File: config.mk
export PLATFORM = ihp-sg13g2
export DESIGN_NAME = mcpu_alu_sequencer
export DESIGN_NICKNAME = d
export VERILOG_FILES = /design/src/rtl/mcpu_alu_sequencer.sv
export SDC_FILE = /design/constraint.sdc
export NUM_CORES = 1
export LEC_CHECK = 0
export BUFFER_PORTS_ARGS = -buffer_cell sg13g2_buf_2
export CORE_ASPECT_RATIO = 0.5
export CORE_MARGIN = 35
export CORE_UTILIZATION = 58
export CTS_CLUSTER_DIAMETER = 60
export DETAILED_ROUTE_END_ITERATION = 10
export PLACE_DENSITY = 0.82
export SYNTH_ARGS = -nofsm -noshare
export SYNTH_HDL_FRONTEND = slang
export SYNTH_SLANG_ARGS = --single-unit
File: constraint.sdc
create_clock -name clk -period 1.48 [get_ports clk]
set_input_delay 0.074 -clock clk [delete_from_list [all_inputs] [get_ports clk]]
set_output_delay 0.074 -clock clk [all_outputs]
set_load 0.05 [all_outputs]
File: src/rtl/mcpu_alu_sequencer.sv
`default_nettype none
// ============================================================================
// mcpu_alu_sequencer : decode/issue/writeback sequencer for the MCPU ALU with a
// 4-entry register file. Option MCPU_SEQ_ZERO_FLAG_EN adds zf_q. Revision 1.0
// ============================================================================
module mcpu_alu_sequencer #(
   parameter int WORD_SIZE = 16,
   parameter int CMD_SIZE  = 3,
   parameter int EXEC_WAIT = 2
) (
   input  logic                 clk,
   input  logic                 reset,
   input  logic                 instr_valid,
   output logic                 instr_ready,
   input  logic [15:0]          instr,
   output logic [CMD_SIZE-1:0]  alu_cmd,
   output logic [WORD_SIZE-1:0] alu_in1,
   output logic [WORD_SIZE-1:0] alu_in2,
   input  logic [WORD_SIZE-1:0] alu_out,
   input  logic                 alu_cf,
   output logic                 done,
   output logic                 err,
   output logic                 cf_q,
`ifdef MCPU_SEQ_ZERO_FLAG_EN
   output logic                 zf_q,
`endif
   input  logic [1:0]           dbg_addr,
   output logic [WORD_SIZE-1:0] dbg_data
);

   localparam int CNT_W = $clog2(EXEC_WAIT + 1);

   localparam logic [1:0] c_ST_IDLE      = 2'd0;
   localparam logic [1:0] c_ST_DECODE    = 2'd1;
   localparam logic [1:0] c_ST_EXECUTE   = 2'd2;
   localparam logic [1:0] c_ST_WRITEBACK = 2'd3;

   localparam logic [2:0] c_OP_ADD = 3'd3;
   localparam logic [2:0] c_OP_SUB = 3'd4;
   localparam logic [2:0] c_OP_LDI = 3'd6;
   localparam logic [2:0] c_OP_ILL = 3'd7;

   logic [1:0]           state_q;
   logic [1:0]           state_d;
   logic [CNT_W-1:0]     cnt_q;
   logic [CNT_W-1:0]     cnt_d;
   logic [15:0]          instr_q;
   logic [WORD_SIZE-1:0] regs_q [4];

   logic [2:0]           w_opcode;
   logic [1:0]           w_rd;
   logic [1:0]           w_rs1;
   logic [1:0]           w_rs2;
   logic [WORD_SIZE-1:0] w_imm;
   logic                 w_is_alu;
   logic                 w_sets_cf;

   assign w_opcode  = instr_q[15:13];
   assign w_rd      = instr_q[12:11];
   assign w_rs1     = instr_q[10:9];
   assign w_rs2     = instr_q[8:7];
   assign w_imm     = WORD_SIZE'(instr_q[7:0]);
   assign w_is_alu  = (w_opcode < c_OP_LDI);
   assign w_sets_cf = (w_opcode == c_OP_ADD) || (w_opcode == c_OP_SUB);

   assign instr_ready = (state_q == c_ST_IDLE);
   assign dbg_data    = regs_q[dbg_addr];

   // LDI and illegal opcodes pass through WRITEBACK only to time the done pulse.
   always_comb begin
      state_d = state_q;
      cnt_d   = cnt_q;
      case (state_q)
         c_ST_IDLE: begin
            if (instr_valid) state_d = c_ST_DECODE;
         end
         c_ST_DECODE: begin
            if (w_is_alu) begin
               state_d = c_ST_EXECUTE;
               cnt_d   = CNT_W'(EXEC_WAIT);
            end else begin
               state_d = c_ST_WRITEBACK;
            end
         end
         c_ST_EXECUTE: begin
            if (cnt_q == '0) state_d = c_ST_WRITEBACK;
            else             cnt_d   = cnt_q - CNT_W'(1);
         end
         c_ST_WRITEBACK: state_d = c_ST_IDLE;
         default:        state_d = c_ST_IDLE;
      endcase
   end

   always_ff @(posedge clk) begin
      if (reset) begin
         state_q <= c_ST_IDLE;
         cnt_q   <= '0;
         instr_q <= '0;
         for (int i = 0; i < 4; i++) regs_q[i] <= '0;
         cf_q    <= 1'b0;
         alu_cmd <= '0;
         alu_in1 <= '0;
         alu_in2 <= '0;
         done    <= 1'b0;
         err     <= 1'b0;
`ifdef MCPU_SEQ_ZERO_FLAG_EN
         zf_q    <= 1'b0;
`endif
      end else begin
         state_q <= state_d;
         cnt_q   <= cnt_d;
         done    <= (state_q == c_ST_WRITEBACK);
         err     <= (state_q == c_ST_WRITEBACK) && (w_opcode == c_OP_ILL);

         if ((state_q == c_ST_IDLE) && instr_valid) instr_q <= instr;

         // Operands are captured here, so rd may alias rs1/rs2 safely.
         if (state_q == c_ST_DECODE) begin
            if (w_is_alu) begin
               alu_cmd <= CMD_SIZE'(w_opcode);
               alu_in1 <= regs_q[w_rs1];
               alu_in2 <= regs_q[w_rs2];
            end else if (w_opcode == c_OP_LDI) begin
               regs_q[w_rd] <= w_imm;
`ifdef MCPU_SEQ_ZERO_FLAG_EN
               zf_q         <= (w_imm == '0);
`endif
            end
         end

         if ((state_q == c_ST_WRITEBACK) && w_is_alu) begin
            regs_q[w_rd] <= alu_out;
            if (w_sets_cf) cf_q <= alu_cf;
`ifdef MCPU_SEQ_ZERO_FLAG_EN
            zf_q         <= (alu_out == '0);
`endif
         end
      end
   end

endmodule
`default_nettype wire

==> run metrics, run 1 <==
worst hold start instr_valid; Synth Register Bits 122; number of max-fanout violations in the final report 1; placed cell area 0.0137 mm2; Crit Path Class reg2reg; number of CTS-inserted buffers 49; hold endpoint instr_q[14]$_SDFFE_PP0P_; Max Transition Viols Final 0; cell taking the most area after synthesis dfrbpq_1; post-detailed-route DRC marker count 0; average wire length per cell after detail routing 31.2 um; worst hold stages 4; DR top layer Metal5; share of post-route cells with drive strength above 1 18.2%; hold slack 0.0374 ns; clk_skew 0.00863 ns; Total Wirelength 27,900 um; Ys Warns 1; grt total ovfl 0; worst path cell trace and2_1 > nor2_2 > o21ai_1 > buf_1 > mux2_1; min setup slack post-route 0.112 ns; area delta synth->final 29.9%; final weighted congestion in routability-driven placement 0.508; TritonCTS clock tree built; dominant delay contributor by cell family on the critical path buffers and inverters; routed wl Metal4 1050 um; sequential fraction of the synthesis area 49.7%; required arrival time at the worst endpoint 1.72 ns; synthesized-area fraction occupied by and/or/nand/nor cells 14.5%; reported leakage power 406 nW; slew at the pin closest to its max-slew limit 0.345 ns; # nets final 929; failing checks max-fanout violations; dpl ws 0.146 ns; clock root buffer buf_8; post-synthesis cell type count 31; row count 26; area fraction in compound gates after synthesis 6.05%; buffers added on ports 92; vias in the first global route 5,500; number of post-CTS setup repair buffers 0; initial standard-cell utilization of the core 60.1%; maximum ir drop on the vdd rail 14.4 mV; minimum clock period 1.37 ns; worst endpoint data arrival time 1.61 ns; final cell area excluding filler cells 0.0156 mm2; CP peak stage delay 0.29 ns; Post-Syn Instances 582; area of the mapped netlist 0.0120 mm2; number of top-level pins 93; outcome finished with violations; max-slew headroom at the worst pin 86.2%; library cell contributing the largest single delay on the critical path buf_1; wire length of the first global-routing pass 41,300 um; Reg-to-Reg Start instr_q[14]$_SDFFE_PP0P_; fraction of synthesized cell area in xor and xnor cells 0%; maximum clock frequency 731 MHz; tapcell count 0; Crit path buffers/inverters 1; endpoint of the most critical register-to-register path regs_q[2][5]$_SDFFCE_PN0P_; WL Metal2 15,300 um; violation count after the first detailed-routing iteration 381; hold-fix buffers at CTS 26; power per unit of standard cell area 622 mW/mm2; GRT Resource Usage Total 7.68%; count of maximum capacitance violations 0; antenna violations before repair 0; clock tree sinks 122; Metal3 layer wire length in the routed design 11,400 um; Reg2Reg Depth 5; post-detailed-route count of antenna-violating nets 0; unrepaired setup endpoints after global routing no; fraction of the cycle the final worst path needs 92.4%; flop2flop setup slack 0.11 ns; Setup TNS Final 0 ns; final-report setup violation count 0; die height 172 um; largest family of logic cells by synthesized area multiplexers; antenna fix cells 0; CP max FO 7; CTS H-Tree Depth 5; prevailing post-synth register cell dfrbpq_1; Final HPWL DP 20,400 um; Vias/cell 5.96; routed vias 5,338; proportion of netlist area held by the largest area contributor 49.7%; CORE AREA 0.0200 mm2; die footprint 0.0470 mm2; number of search-and-repair iterations in the first detailed-routing pass 4; Mapped Avg Cell Area 20.7 um2; mux cell area share after synthesis 23.8%; clock-pin slew on the worst setup and hold paths 0.03 ns; post-cts sizing count 0; Min-Delay Path Class in2reg; insertion delay of the later-clocked pin in the worst-skew pair 0.37 ns; maximum number of pins on one net before global-route repair 17; nature of the critical path startpoint flip-flop; kind of end point of the critical path flip-flop; number of filler instances in the final layout 723; horizontal extent of the die 274 um; post-layout power 9.72 mW; leading post-synthesis cells by cell area dfrbpq_1, mux4_1, mux2_1; Max Root-Sink Buffers 3; hold violation count in the final report 0
## worst max path at each step
stage,from,end,slack [ns],depth (start not counted)
finish,instr_q[14]$_SDFFE_PP0P_,regs_q[2][5]$_SDFFCE_PN0P_,0.11,5
global route,instr_q[14]$_SDFFE_PP0P_,regs_q[2][5]$_SDFFCE_PN0P_,0.03,5
CTS,instr_q[14]$_SDFFE_PP0P_,regs_q[2][5]$_SDFFCE_PN0P_,0.11,5
detailed placement,instr_q[14]$_SDFFE_PP0P_,regs_q[2][5]$_SDFFCE_PN0P_,0.15,5
global placement,instr_q[14]$_SDFFE_PP0P_,regs_q[2][6]$_SDFFCE_PN0P_,0.19,5
floorplan,state_q[0]$_SDFFE_PP0P_,instr_q[0]$_SDFFE_PP0P_,0.21,6
## cell type report
type / instances / area, um2 / share of cell area [%]
repair buffers: 188 / 1810 / 11.6
clock buffers: 49 / 1500 / 9.63
multi-input cells: 395 / 5330 / 34.2
clock inverters: 6 / 32.7 / 0.209
tie cells: 122 / 885 / 5.67
inverters: 13 / 70.8 / 0.453
flip-flops and latches: 122 / 5980 / 38.3
## layer usage
layer / track usage, % / vias up
Metal1: - / 2694
Metal2: 20.0 / 2484
Metal3: 11.6 / 156
Metal4: 0.111 / 4
Metal5: 0.0718 / -
## cells by family after synthesis
family | after synthesis
mux | 105
flops | 122
buf+inv | 64
other cells | 1
simple gates | 211
compound gates | 79
## stage by stage
step,utilization [%],cells
after global placement,68.3,814
after detailed placement,68.3,814
final,78.1,895
after CTS,78.1,895
after floorplan,-,703
after global routing,78.1,895
## worst register-to-register path: cells and delay by family, from the launching register on
family                 cells  stage delay, ns
buffers and inverters      1            0.29
AO/OA/AOI/OAI              1            0.21
multiplexers               1            0.22
flip-flops                 1            0.25
AND/OR/NAND/NOR            2            0.27
## cell usage in the layout, fill, tap and decap left out, types with 2 or more instances in the layout
master / netlist / final
buf_8: 7 / 34
dfrbpq_1: 122 / 122
nand3_1: 2 / 2
and2_1: 10 / 10
inv_1: 13 / 19
nor2b_1: 42 / 42
mux4_1: 48 / 48
nand2_1: 111 / 111
mux2_1: 57 / 57
o21ai_1: 22 / 22
nor2_1: 10 / 10
nand2b_1: 11 / 11
nor3_1: 5 / 5
dlygate4sd3_1: 0 / 26
nand3b_1: 2 / 2
tiehi: 1 / 122
buf_1: 23 / 55
buf_16: 2 / 16
buf_2: 12 / 106
nand4_1: 9 / 9
nor2_2: 3 / 3
a21oi_1: 54 / 54
## state kept, by name, indices dropped and copies added (netlist names)
name     cells
regs_q      64
alu_in1     16
alu_in2     16
instr_q     16
alu_cmd      3
cnt_q        2
state_q      2
cf_q         1
done         1
err          1
## power breakdown
| group | switching, mW | internal (mW) | total (mW) |
|---|---|---|---|
| Clock | 1.33 | 3.21 | 4.54 |
| Combinational | 0.299 | 0.316 | 0.615 |
| Sequential | 0.0324 | 4.53 | 4.56 |
| Total | 1.66 | 8.06 | 9.72 |
## Yosys cell counts (2+ instances only)
library cell / count
a21oi_1: 54
and2_1: 10
buf_1: 23
buf_16: 2
buf_2: 12
buf_4: 7
buf_8: 7
dfrbpq_1: 122
inv_1: 13
mux2_1: 57
mux4_1: 48
nand2_1: 111
nand2b_1: 11
nand3_1: 2
nand3b_1: 2
nand4_1: 9
nor2_1: 10
nor2_2: 3
nor2b_1: 42
nor3_1: 5
o21ai_1: 22
No activity file was read; power rests on OpenSTA's default activity.
==> run 2, diff against run 1 <==
--- a/config.mk
+++ b/config.mk
@@ -8,10 +8,10 @@
 export BUFFER_PORTS_ARGS = -buffer_cell sg13g2_buf_2
 export CORE_ASPECT_RATIO = 0.5
 export CORE_MARGIN = 35
-export CORE_UTILIZATION = 58
+export CORE_UTILIZATION = 40
 export CTS_CLUSTER_DIAMETER = 60
 export DETAILED_ROUTE_END_ITERATION = 10
-export PLACE_DENSITY = 0.82
+export PLACE_DENSITY_LB_ADDON = 0.25
 export SYNTH_ARGS = -nofsm -noshare
 export SYNTH_HDL_FRONTEND = slang
 export SYNTH_SLANG_ARGS = --single-unit
==> run 2 against run 1 <==
  * The run still ends with max-fanout violations unresolved
  * Cell count is 0.11% higher
  * Highest routed layer unchanged
  * Total power is 0.56% lower
  * First-iteration DRC count is 59% lower
  * Global-route usage is 1.8 points lower
==> run metrics, run 2 (synthesized netlist as in run 1, its figures left out) <==
Setup TNS Final 0 ns (unchanged); power per unit of standard cell area 617 mW/mm2 (-0.94%); Min-Delay Path Class in2reg; nature of the critical path startpoint flip-flop; number of CTS-inserted buffers 49 (unchanged); TritonCTS clock tree built; Max Root-Sink Buffers 3 (unchanged); number of filler instances in the final layout 1,525 (+110%); maximum ir drop on the vdd rail 7.65 mV (-47%); clock root buffer buf_8; # nets final 930 (+0.11%); horizontal extent of the die 315 um (+15%); antenna fix cells 0 (unchanged); slew at the pin closest to its max-slew limit 0.311 ns (-0.0343 ns); dominant delay contributor by cell family on the critical path buffers and inverters; hold-fix buffers at CTS 27 (+3.8%); failing checks max-fanout violations; buffers added on ports 92 (unchanged); post-detailed-route count of antenna-violating nets 0 (unchanged); hold slack 0.0403 ns (+0.00293 ns); vias in the first global route 5,427 (-1.3%); wire length of the first global-routing pass 40,500 um (-1.9%); minimum clock period 1.34 ns (-0.0228 ns); violation count after the first detailed-routing iteration 156 (-59%); Max Transition Viols Final 0 (unchanged); commonest non-fill, non-tap cells in the layout dfrbpq_1, tiehi, nand2_1; tapcell count 0 (unchanged); CP max FO 6 (-1); CP peak stage delay 0.39 ns (+0.10 ns); post-detailed-route DRC marker count 0 (unchanged); hold violation count in the final report 0 (unchanged); area delta synth->final 30.4%; unrepaired setup endpoints after global routing no; antenna violations before repair 0 (unchanged); clock-pin slew on the worst setup and hold paths 0.02 ns (about the same); worst endpoint data arrival time 1.59 ns (-0.02 ns); Final Util 54.6% (-23 points); maximum number of pins on one net before global-route repair 17 (unchanged); number of post-CTS setup repair buffers 0 (unchanged); initial standard-cell utilization of the core 41.9% (-18 points); max-slew headroom at the worst pin 87.6% (+1.4 points); routed vias 5,033 (-5.7%); post-layout power 9.66 mW (-0.56%); final weighted congestion in routability-driven placement 0.490 (-3.5%); CORE AREA 0.0287 mm2 (+43%); Crit Path Class reg2reg; average wire length per cell after detail routing 30.0 um (-3.8%); die footprint 0.0607 mm2 (+29%); insertion delay of the later-clocked pin in the worst-skew pair 0.36 ns (about the same); kind of end point of the critical path flip-flop; GRT Resource Usage Total 5.87% (-1.8 points); final-report setup violation count 0 (unchanged); clk_skew 0.00881 ns (+0.000174 ns); required arrival time at the worst endpoint 1.72 ns (about the same); die height 193 um (+12%); CTS H-Tree Depth 5 (unchanged); maximum clock frequency 744 MHz (+1.7%); reported leakage power 923 nW (+130%); worst path cell trace buf_1 > nor2_1 > and2_1 > nand2_1 > a21oi_1 > dlygate4sd3_1; area of combinational cells with multiple inputs 0.00533 mm2 (unchanged); Vias/cell 5.62 (-5.8%); grt total ovfl 0 (unchanged); fraction of the cycle the final worst path needs 90.9% (-1.5 points); Final HPWL DP 21,100 um (+3.3%); row count 31 (+19%); Total Wirelength 26,900 um (-3.7%); max reg flops 64 (unchanged); number of max-fanout violations in the final report 1 (unchanged); count of maximum capacitance violations 0 (unchanged); Largest Register regs_q; number of search-and-repair iterations in the first detailed-routing pass 5 (+1); Seq. cell area 0.00598 mm2 (unchanged); clock tree sinks 122 (unchanged); post-cts sizing count 0 (unchanged); library cell contributing the largest single delay on the critical path dlygate4sd3_1; outcome finished with violations; Crit path buffers/inverters 2 (+1); share of post-route cells with drive strength above 1 18.6% (+0.43 points); number of top-level pins 93 (unchanged)
==> run 2: cell types whose count changed in the layout (fill, tap and decap cells not counted) <==
cell           previous run  this run
buf_4                     0         4
buf_1                    55        51
buf_8                    34        35
dlygate4sd3_1            26        27
buf_2                   106       105
==> run 2: power by group <==
group	total (mW)	switching [mW]	internal (mW)
Combinational	0.609	0.286	0.323
Clock	4.49	1.28	3.21
Sequential	4.57	0.0337	4.53
Total	9.66	1.60	8.06
==> run 2: routing by layer <==
layer | vias up | wire [um] | GRT usage [%] | share of wire, %
Metal4 | 2 | 474 | 0 | 1.8
Metal5 | - | 4 | 0 | 0.015
Metal2 | 2269 | 15000 | 14.8 | 56
Metal3 | 69 | 11400 | 9.26 | 42
Metal1 | 2693 | - | - | -
==> run 2: layout make-up <==
class                   instances  area share [%]
clock buffers                  49            9.60
multi-input cells             395            34.0
tie cells                     122            5.65
clock inverters                 6           0.208
flip-flops and latches        122            38.1
inverters                      13           0.451
repair buffers                189            11.9
==> run 2: stage by stage <==
stage          instances  worst slack [ns]  cell area, um2
2_1_floorplan        703             0.210           12900
3_3_place_gp         814             0.187           13700
3_5_place_dp         814             0.172           13700
4_1_cts              896             0.132           15700
5_1_grt              896            0.0149           15700
6_report             896             0.135           15700
==> run 2: worst paths after layout <==
check	end	slack, ns	cells after the start	start
hold / removal	state_q[0]$_SDFFE_PP0P_	0.04	4	instr_valid
hold reg to reg	alu_in1[13]$_SDFFE_PP0P_	0.30	2	alu_in1[13]$_SDFFE_PP0P_
setup reg to reg	instr_q[14]$_SDFFE_PP0P_	0.14	6	state_q[1]$_SDFFE_PP0P_
setup / recovery	instr_q[14]$_SDFFE_PP0P_	0.14	6	state_q[1]$_SDFFE_PP0P_
==> run 2: worst register-to-register path, delay by kind of cell, from the launching register on <==
kind	cells	stage delay, ns
AOI/OAI and AO/OA	1	0.08
buffers and inverters	2	0.53
DFF	1	0.20
and+or+nand+nor	3	0.42
==> run 3, diff against run 2 <==
--- a/config.mk
+++ b/config.mk
@@ -11,7 +11,7 @@
 export CORE_UTILIZATION = 40
 export CTS_CLUSTER_DIAMETER = 60
 export DETAILED_ROUTE_END_ITERATION = 10
-export PLACE_DENSITY_LB_ADDON = 0.25
+export SLEW_MARGIN = 20
 export SYNTH_ARGS = -nofsm -noshare
 export SYNTH_HDL_FRONTEND = slang
 export SYNTH_SLANG_ARGS = --single-unit
==> constraint.sdc (replaced) <==
create_clock -name clk -period 1.48 [get_ports clk]
set_input_delay 0.148 -clock clk [delete_from_list [all_inputs] [get_ports clk]]
set_output_delay 0.148 -clock clk [all_outputs]
set_load 0.05 [all_outputs]
==> run 3 against run 2 <==
  * The flow still finishes with violations (max-fanout violations)
  * Count of clock-buffer cells in the layout is the same
  * Worst hold slack lost 0.020 ns
  * Critical path depth grew 1
  * Combinational power grew 1%
  * Register-to-register slack is essentially flat
  * Routed wire length grew 0.21%
  * First-iteration DRC count grew 24%
  * Final area grew 0.68%
  * Sequential cell count is the same
  * Total power grew 0.51%
  * Largest power group unchanged
==> run metrics, run 3 (synthesized netlist as in run 1, its figures left out) <==
outcome finished with violations; failing checks max-fanout violations; wire length of the first global-routing pass 40,200 um (-0.67%); max reg flops 64 (unchanged); # nets final 928 (-0.22%); slew at the pin closest to its max-slew limit 0.398 ns (+0.0874 ns); CP endpoint regs_q[2][2]$_SDFFCE_PN0P_; grt total ovfl 0 (unchanged); layer with the highest usage Metal2; Largest Register regs_q; maximum number of pins on one net before global-route repair 17 (unchanged); Total Wirelength 26,900 um (+0.21%); clock-pin slew on the worst setup and hold paths 0.02 ns (about the same); commonest non-fill, non-tap cells in the layout dfrbpq_1, tiehi, nand2_1; flop2flop setup slack 0.14 ns (about the same); CTS H-Tree Depth 5 (unchanged); routed vias 4,966 (-1.3%); dpl ws 0.181 ns (+0.00933 ns); TritonCTS clock tree built; CORE AREA 0.0287 mm2 (unchanged); kind of end point of the critical path flip-flop; antenna violations before repair 0 (unchanged); count of maximum capacitance violations 0 (unchanged); max-slew headroom at the worst pin 84.1% (-3.5 points); horizontal extent of the die 315 um (unchanged); minimum clock period 1.35 ns (+0.00200 ns); initial standard-cell utilization of the core 41.9% (unchanged); row count 31 (unchanged); global routing Metal2 resource utilization 15.3% (+0.47 points); final-report setup violation count 0 (unchanged); number of search-and-repair iterations in the first detailed-routing pass 4 (-1); insertion delay of the later-clocked pin in the worst-skew pair 0.36 ns (about the same); post-detailed-route DRC marker count 0 (unchanged); number of max-fanout violations in the final report 1 (unchanged); post-layout power 9.71 mW (+0.51%); die footprint 0.0607 mm2 (unchanged); Reg2Reg Depth 5 (-1); GRT Metal3 Usage 8.83% (-0.42 points); clock tree sinks 122 (unchanged); Vias/cell 5.55 (-1.1%); vias in the first global route 5,262 (-3.0%); Final Util 55.0% (+0.37 points); Min-Delay Path Class in2reg; area delta synth->final 31.3%; die height 193 um (unchanged); number of top-level pins 93 (unchanged); average wire length per cell after detail routing 30.1 um (+0.43%); maximum ir drop on the vdd rail 16.4 mV (+110%); fraction of the cycle the final worst path needs 91.0% (+0.14 points); worst endpoint data arrival time 1.58 ns (about the same); buffers added on ports 92 (unchanged); Max Transition Viols Final 0 (unchanged); violation count after the first detailed-routing iteration 193 (+24%); hold violation count in the final report 0 (unchanged); reported leakage power 917 nW (-0.67%); Final HPWL DP 20,600 um (-2.1%); CP max FO 8 (+2); antenna fix cells 0 (unchanged); Reg-to-Reg Start state_q[0]$_SDFFE_PP0P_; Setup TNS Final 0 ns (unchanged); final weighted congestion in routability-driven placement 0.489 (-0.29%); tapcell count 0 (unchanged); power per unit of standard cell area 616 mW/mm2 (-0.17%); unrepaired setup endpoints after global routing no; clk_skew 0.00990 ns (+0.00109 ns); number of filler instances in the final layout 1,529 (+0.26%); Max Root-Sink Buffers 3 (unchanged); required arrival time at the worst endpoint 1.71 ns (about the same); nature of the critical path startpoint input port; endpoint of the most critical register-to-register path regs_q[2][2]$_SDFFCE_PN0P_; number of CTS-inserted buffers 49 (unchanged); GRT Resource Usage Total 5.85% (-0.014 points); hold slack 0.0206 ns (-0.0197 ns); Crit Path Class in2reg; min setup slack post-route 0.133 ns (-0.00200 ns); post-detailed-route count of antenna-violating nets 0 (unchanged); clock root buffer buf_8; Metal4 Use GR 0% (unchanged); crit path launch reset; share of post-route cells with drive strength above 1 19.2% (+0.60 points); maximum clock frequency 742 MHz (-0.15%)
==> run 3: routing by layer <==
metal,up-vias,wire [um]
Metal5,-,0
Metal2,2221,15600
Metal4,0,322
Metal3,54,11000
Metal1,2691,-
==> run 3: timing repair <==
item	4_1_cts	5_1_grt
setup buffers	0	0
hold endpoints to repair	26	0
resized for setup	0	0
hold buffers	26	0
==> run 3: power by group <==
part           internal (mW)  switching [mW]
clock network           3.21            1.32
logic                  0.334           0.283
registers               4.53          0.0360
total                   8.07            1.64
==> run 3: stage by stage <==
stage          instances  area [um2]
3_3_place_gp         813       13800
5_1_grt              894       15800
3_5_place_dp         813       13800
4_1_cts              894       15800
6_report             894       15800
2_1_floorplan        703       12900
==> run 3: worst min path at each step <==
stage	from	endpoint	slack [ns]	cells past startpoint
after floorplan	alu_out[10]	regs_q[1][10]$_SDFFCE_PN0P_	0.24	2
after global placement	alu_in2[4]$_SDFFE_PP0P_	alu_in2[4]$_SDFFE_PP0P_	0.29	2
after detailed placement	alu_in2[4]$_SDFFE_PP0P_	alu_in2[4]$_SDFFE_PP0P_	0.29	2
after CTS	instr[9]	instr_q[9]$_SDFFE_PP0P_	0.02	3
after global routing	instr[9]	instr_q[9]$_SDFFE_PP0P_	0.03	3
final	instr[9]	instr_q[9]$_SDFFE_PP0P_	0.02	3
==> run 3: critical path, cell delays in order <==
cell and delay [ns]:
dlygate4sd3_1 0.36, buf_2 0.12, nand3b_1 0.15, nand2b_1 0.20, buf_1 0.15, o21ai_1 0.27, mux2_1 0.18
==> run 3: final cells by class <==
cell class / count / area, um2 / area share (%)
sequential: 122 / 5980 / 37.9
multi-input combinational: 395 / 5330 / 33.8
timing repair buffer: 187 / 1980 / 12.5
clock buffer: 49 / 1500 / 9.53
tie: 122 / 885 / 5.61
inverter: 13 / 70.8 / 0.448
clock inverter: 6 / 32.7 / 0.207
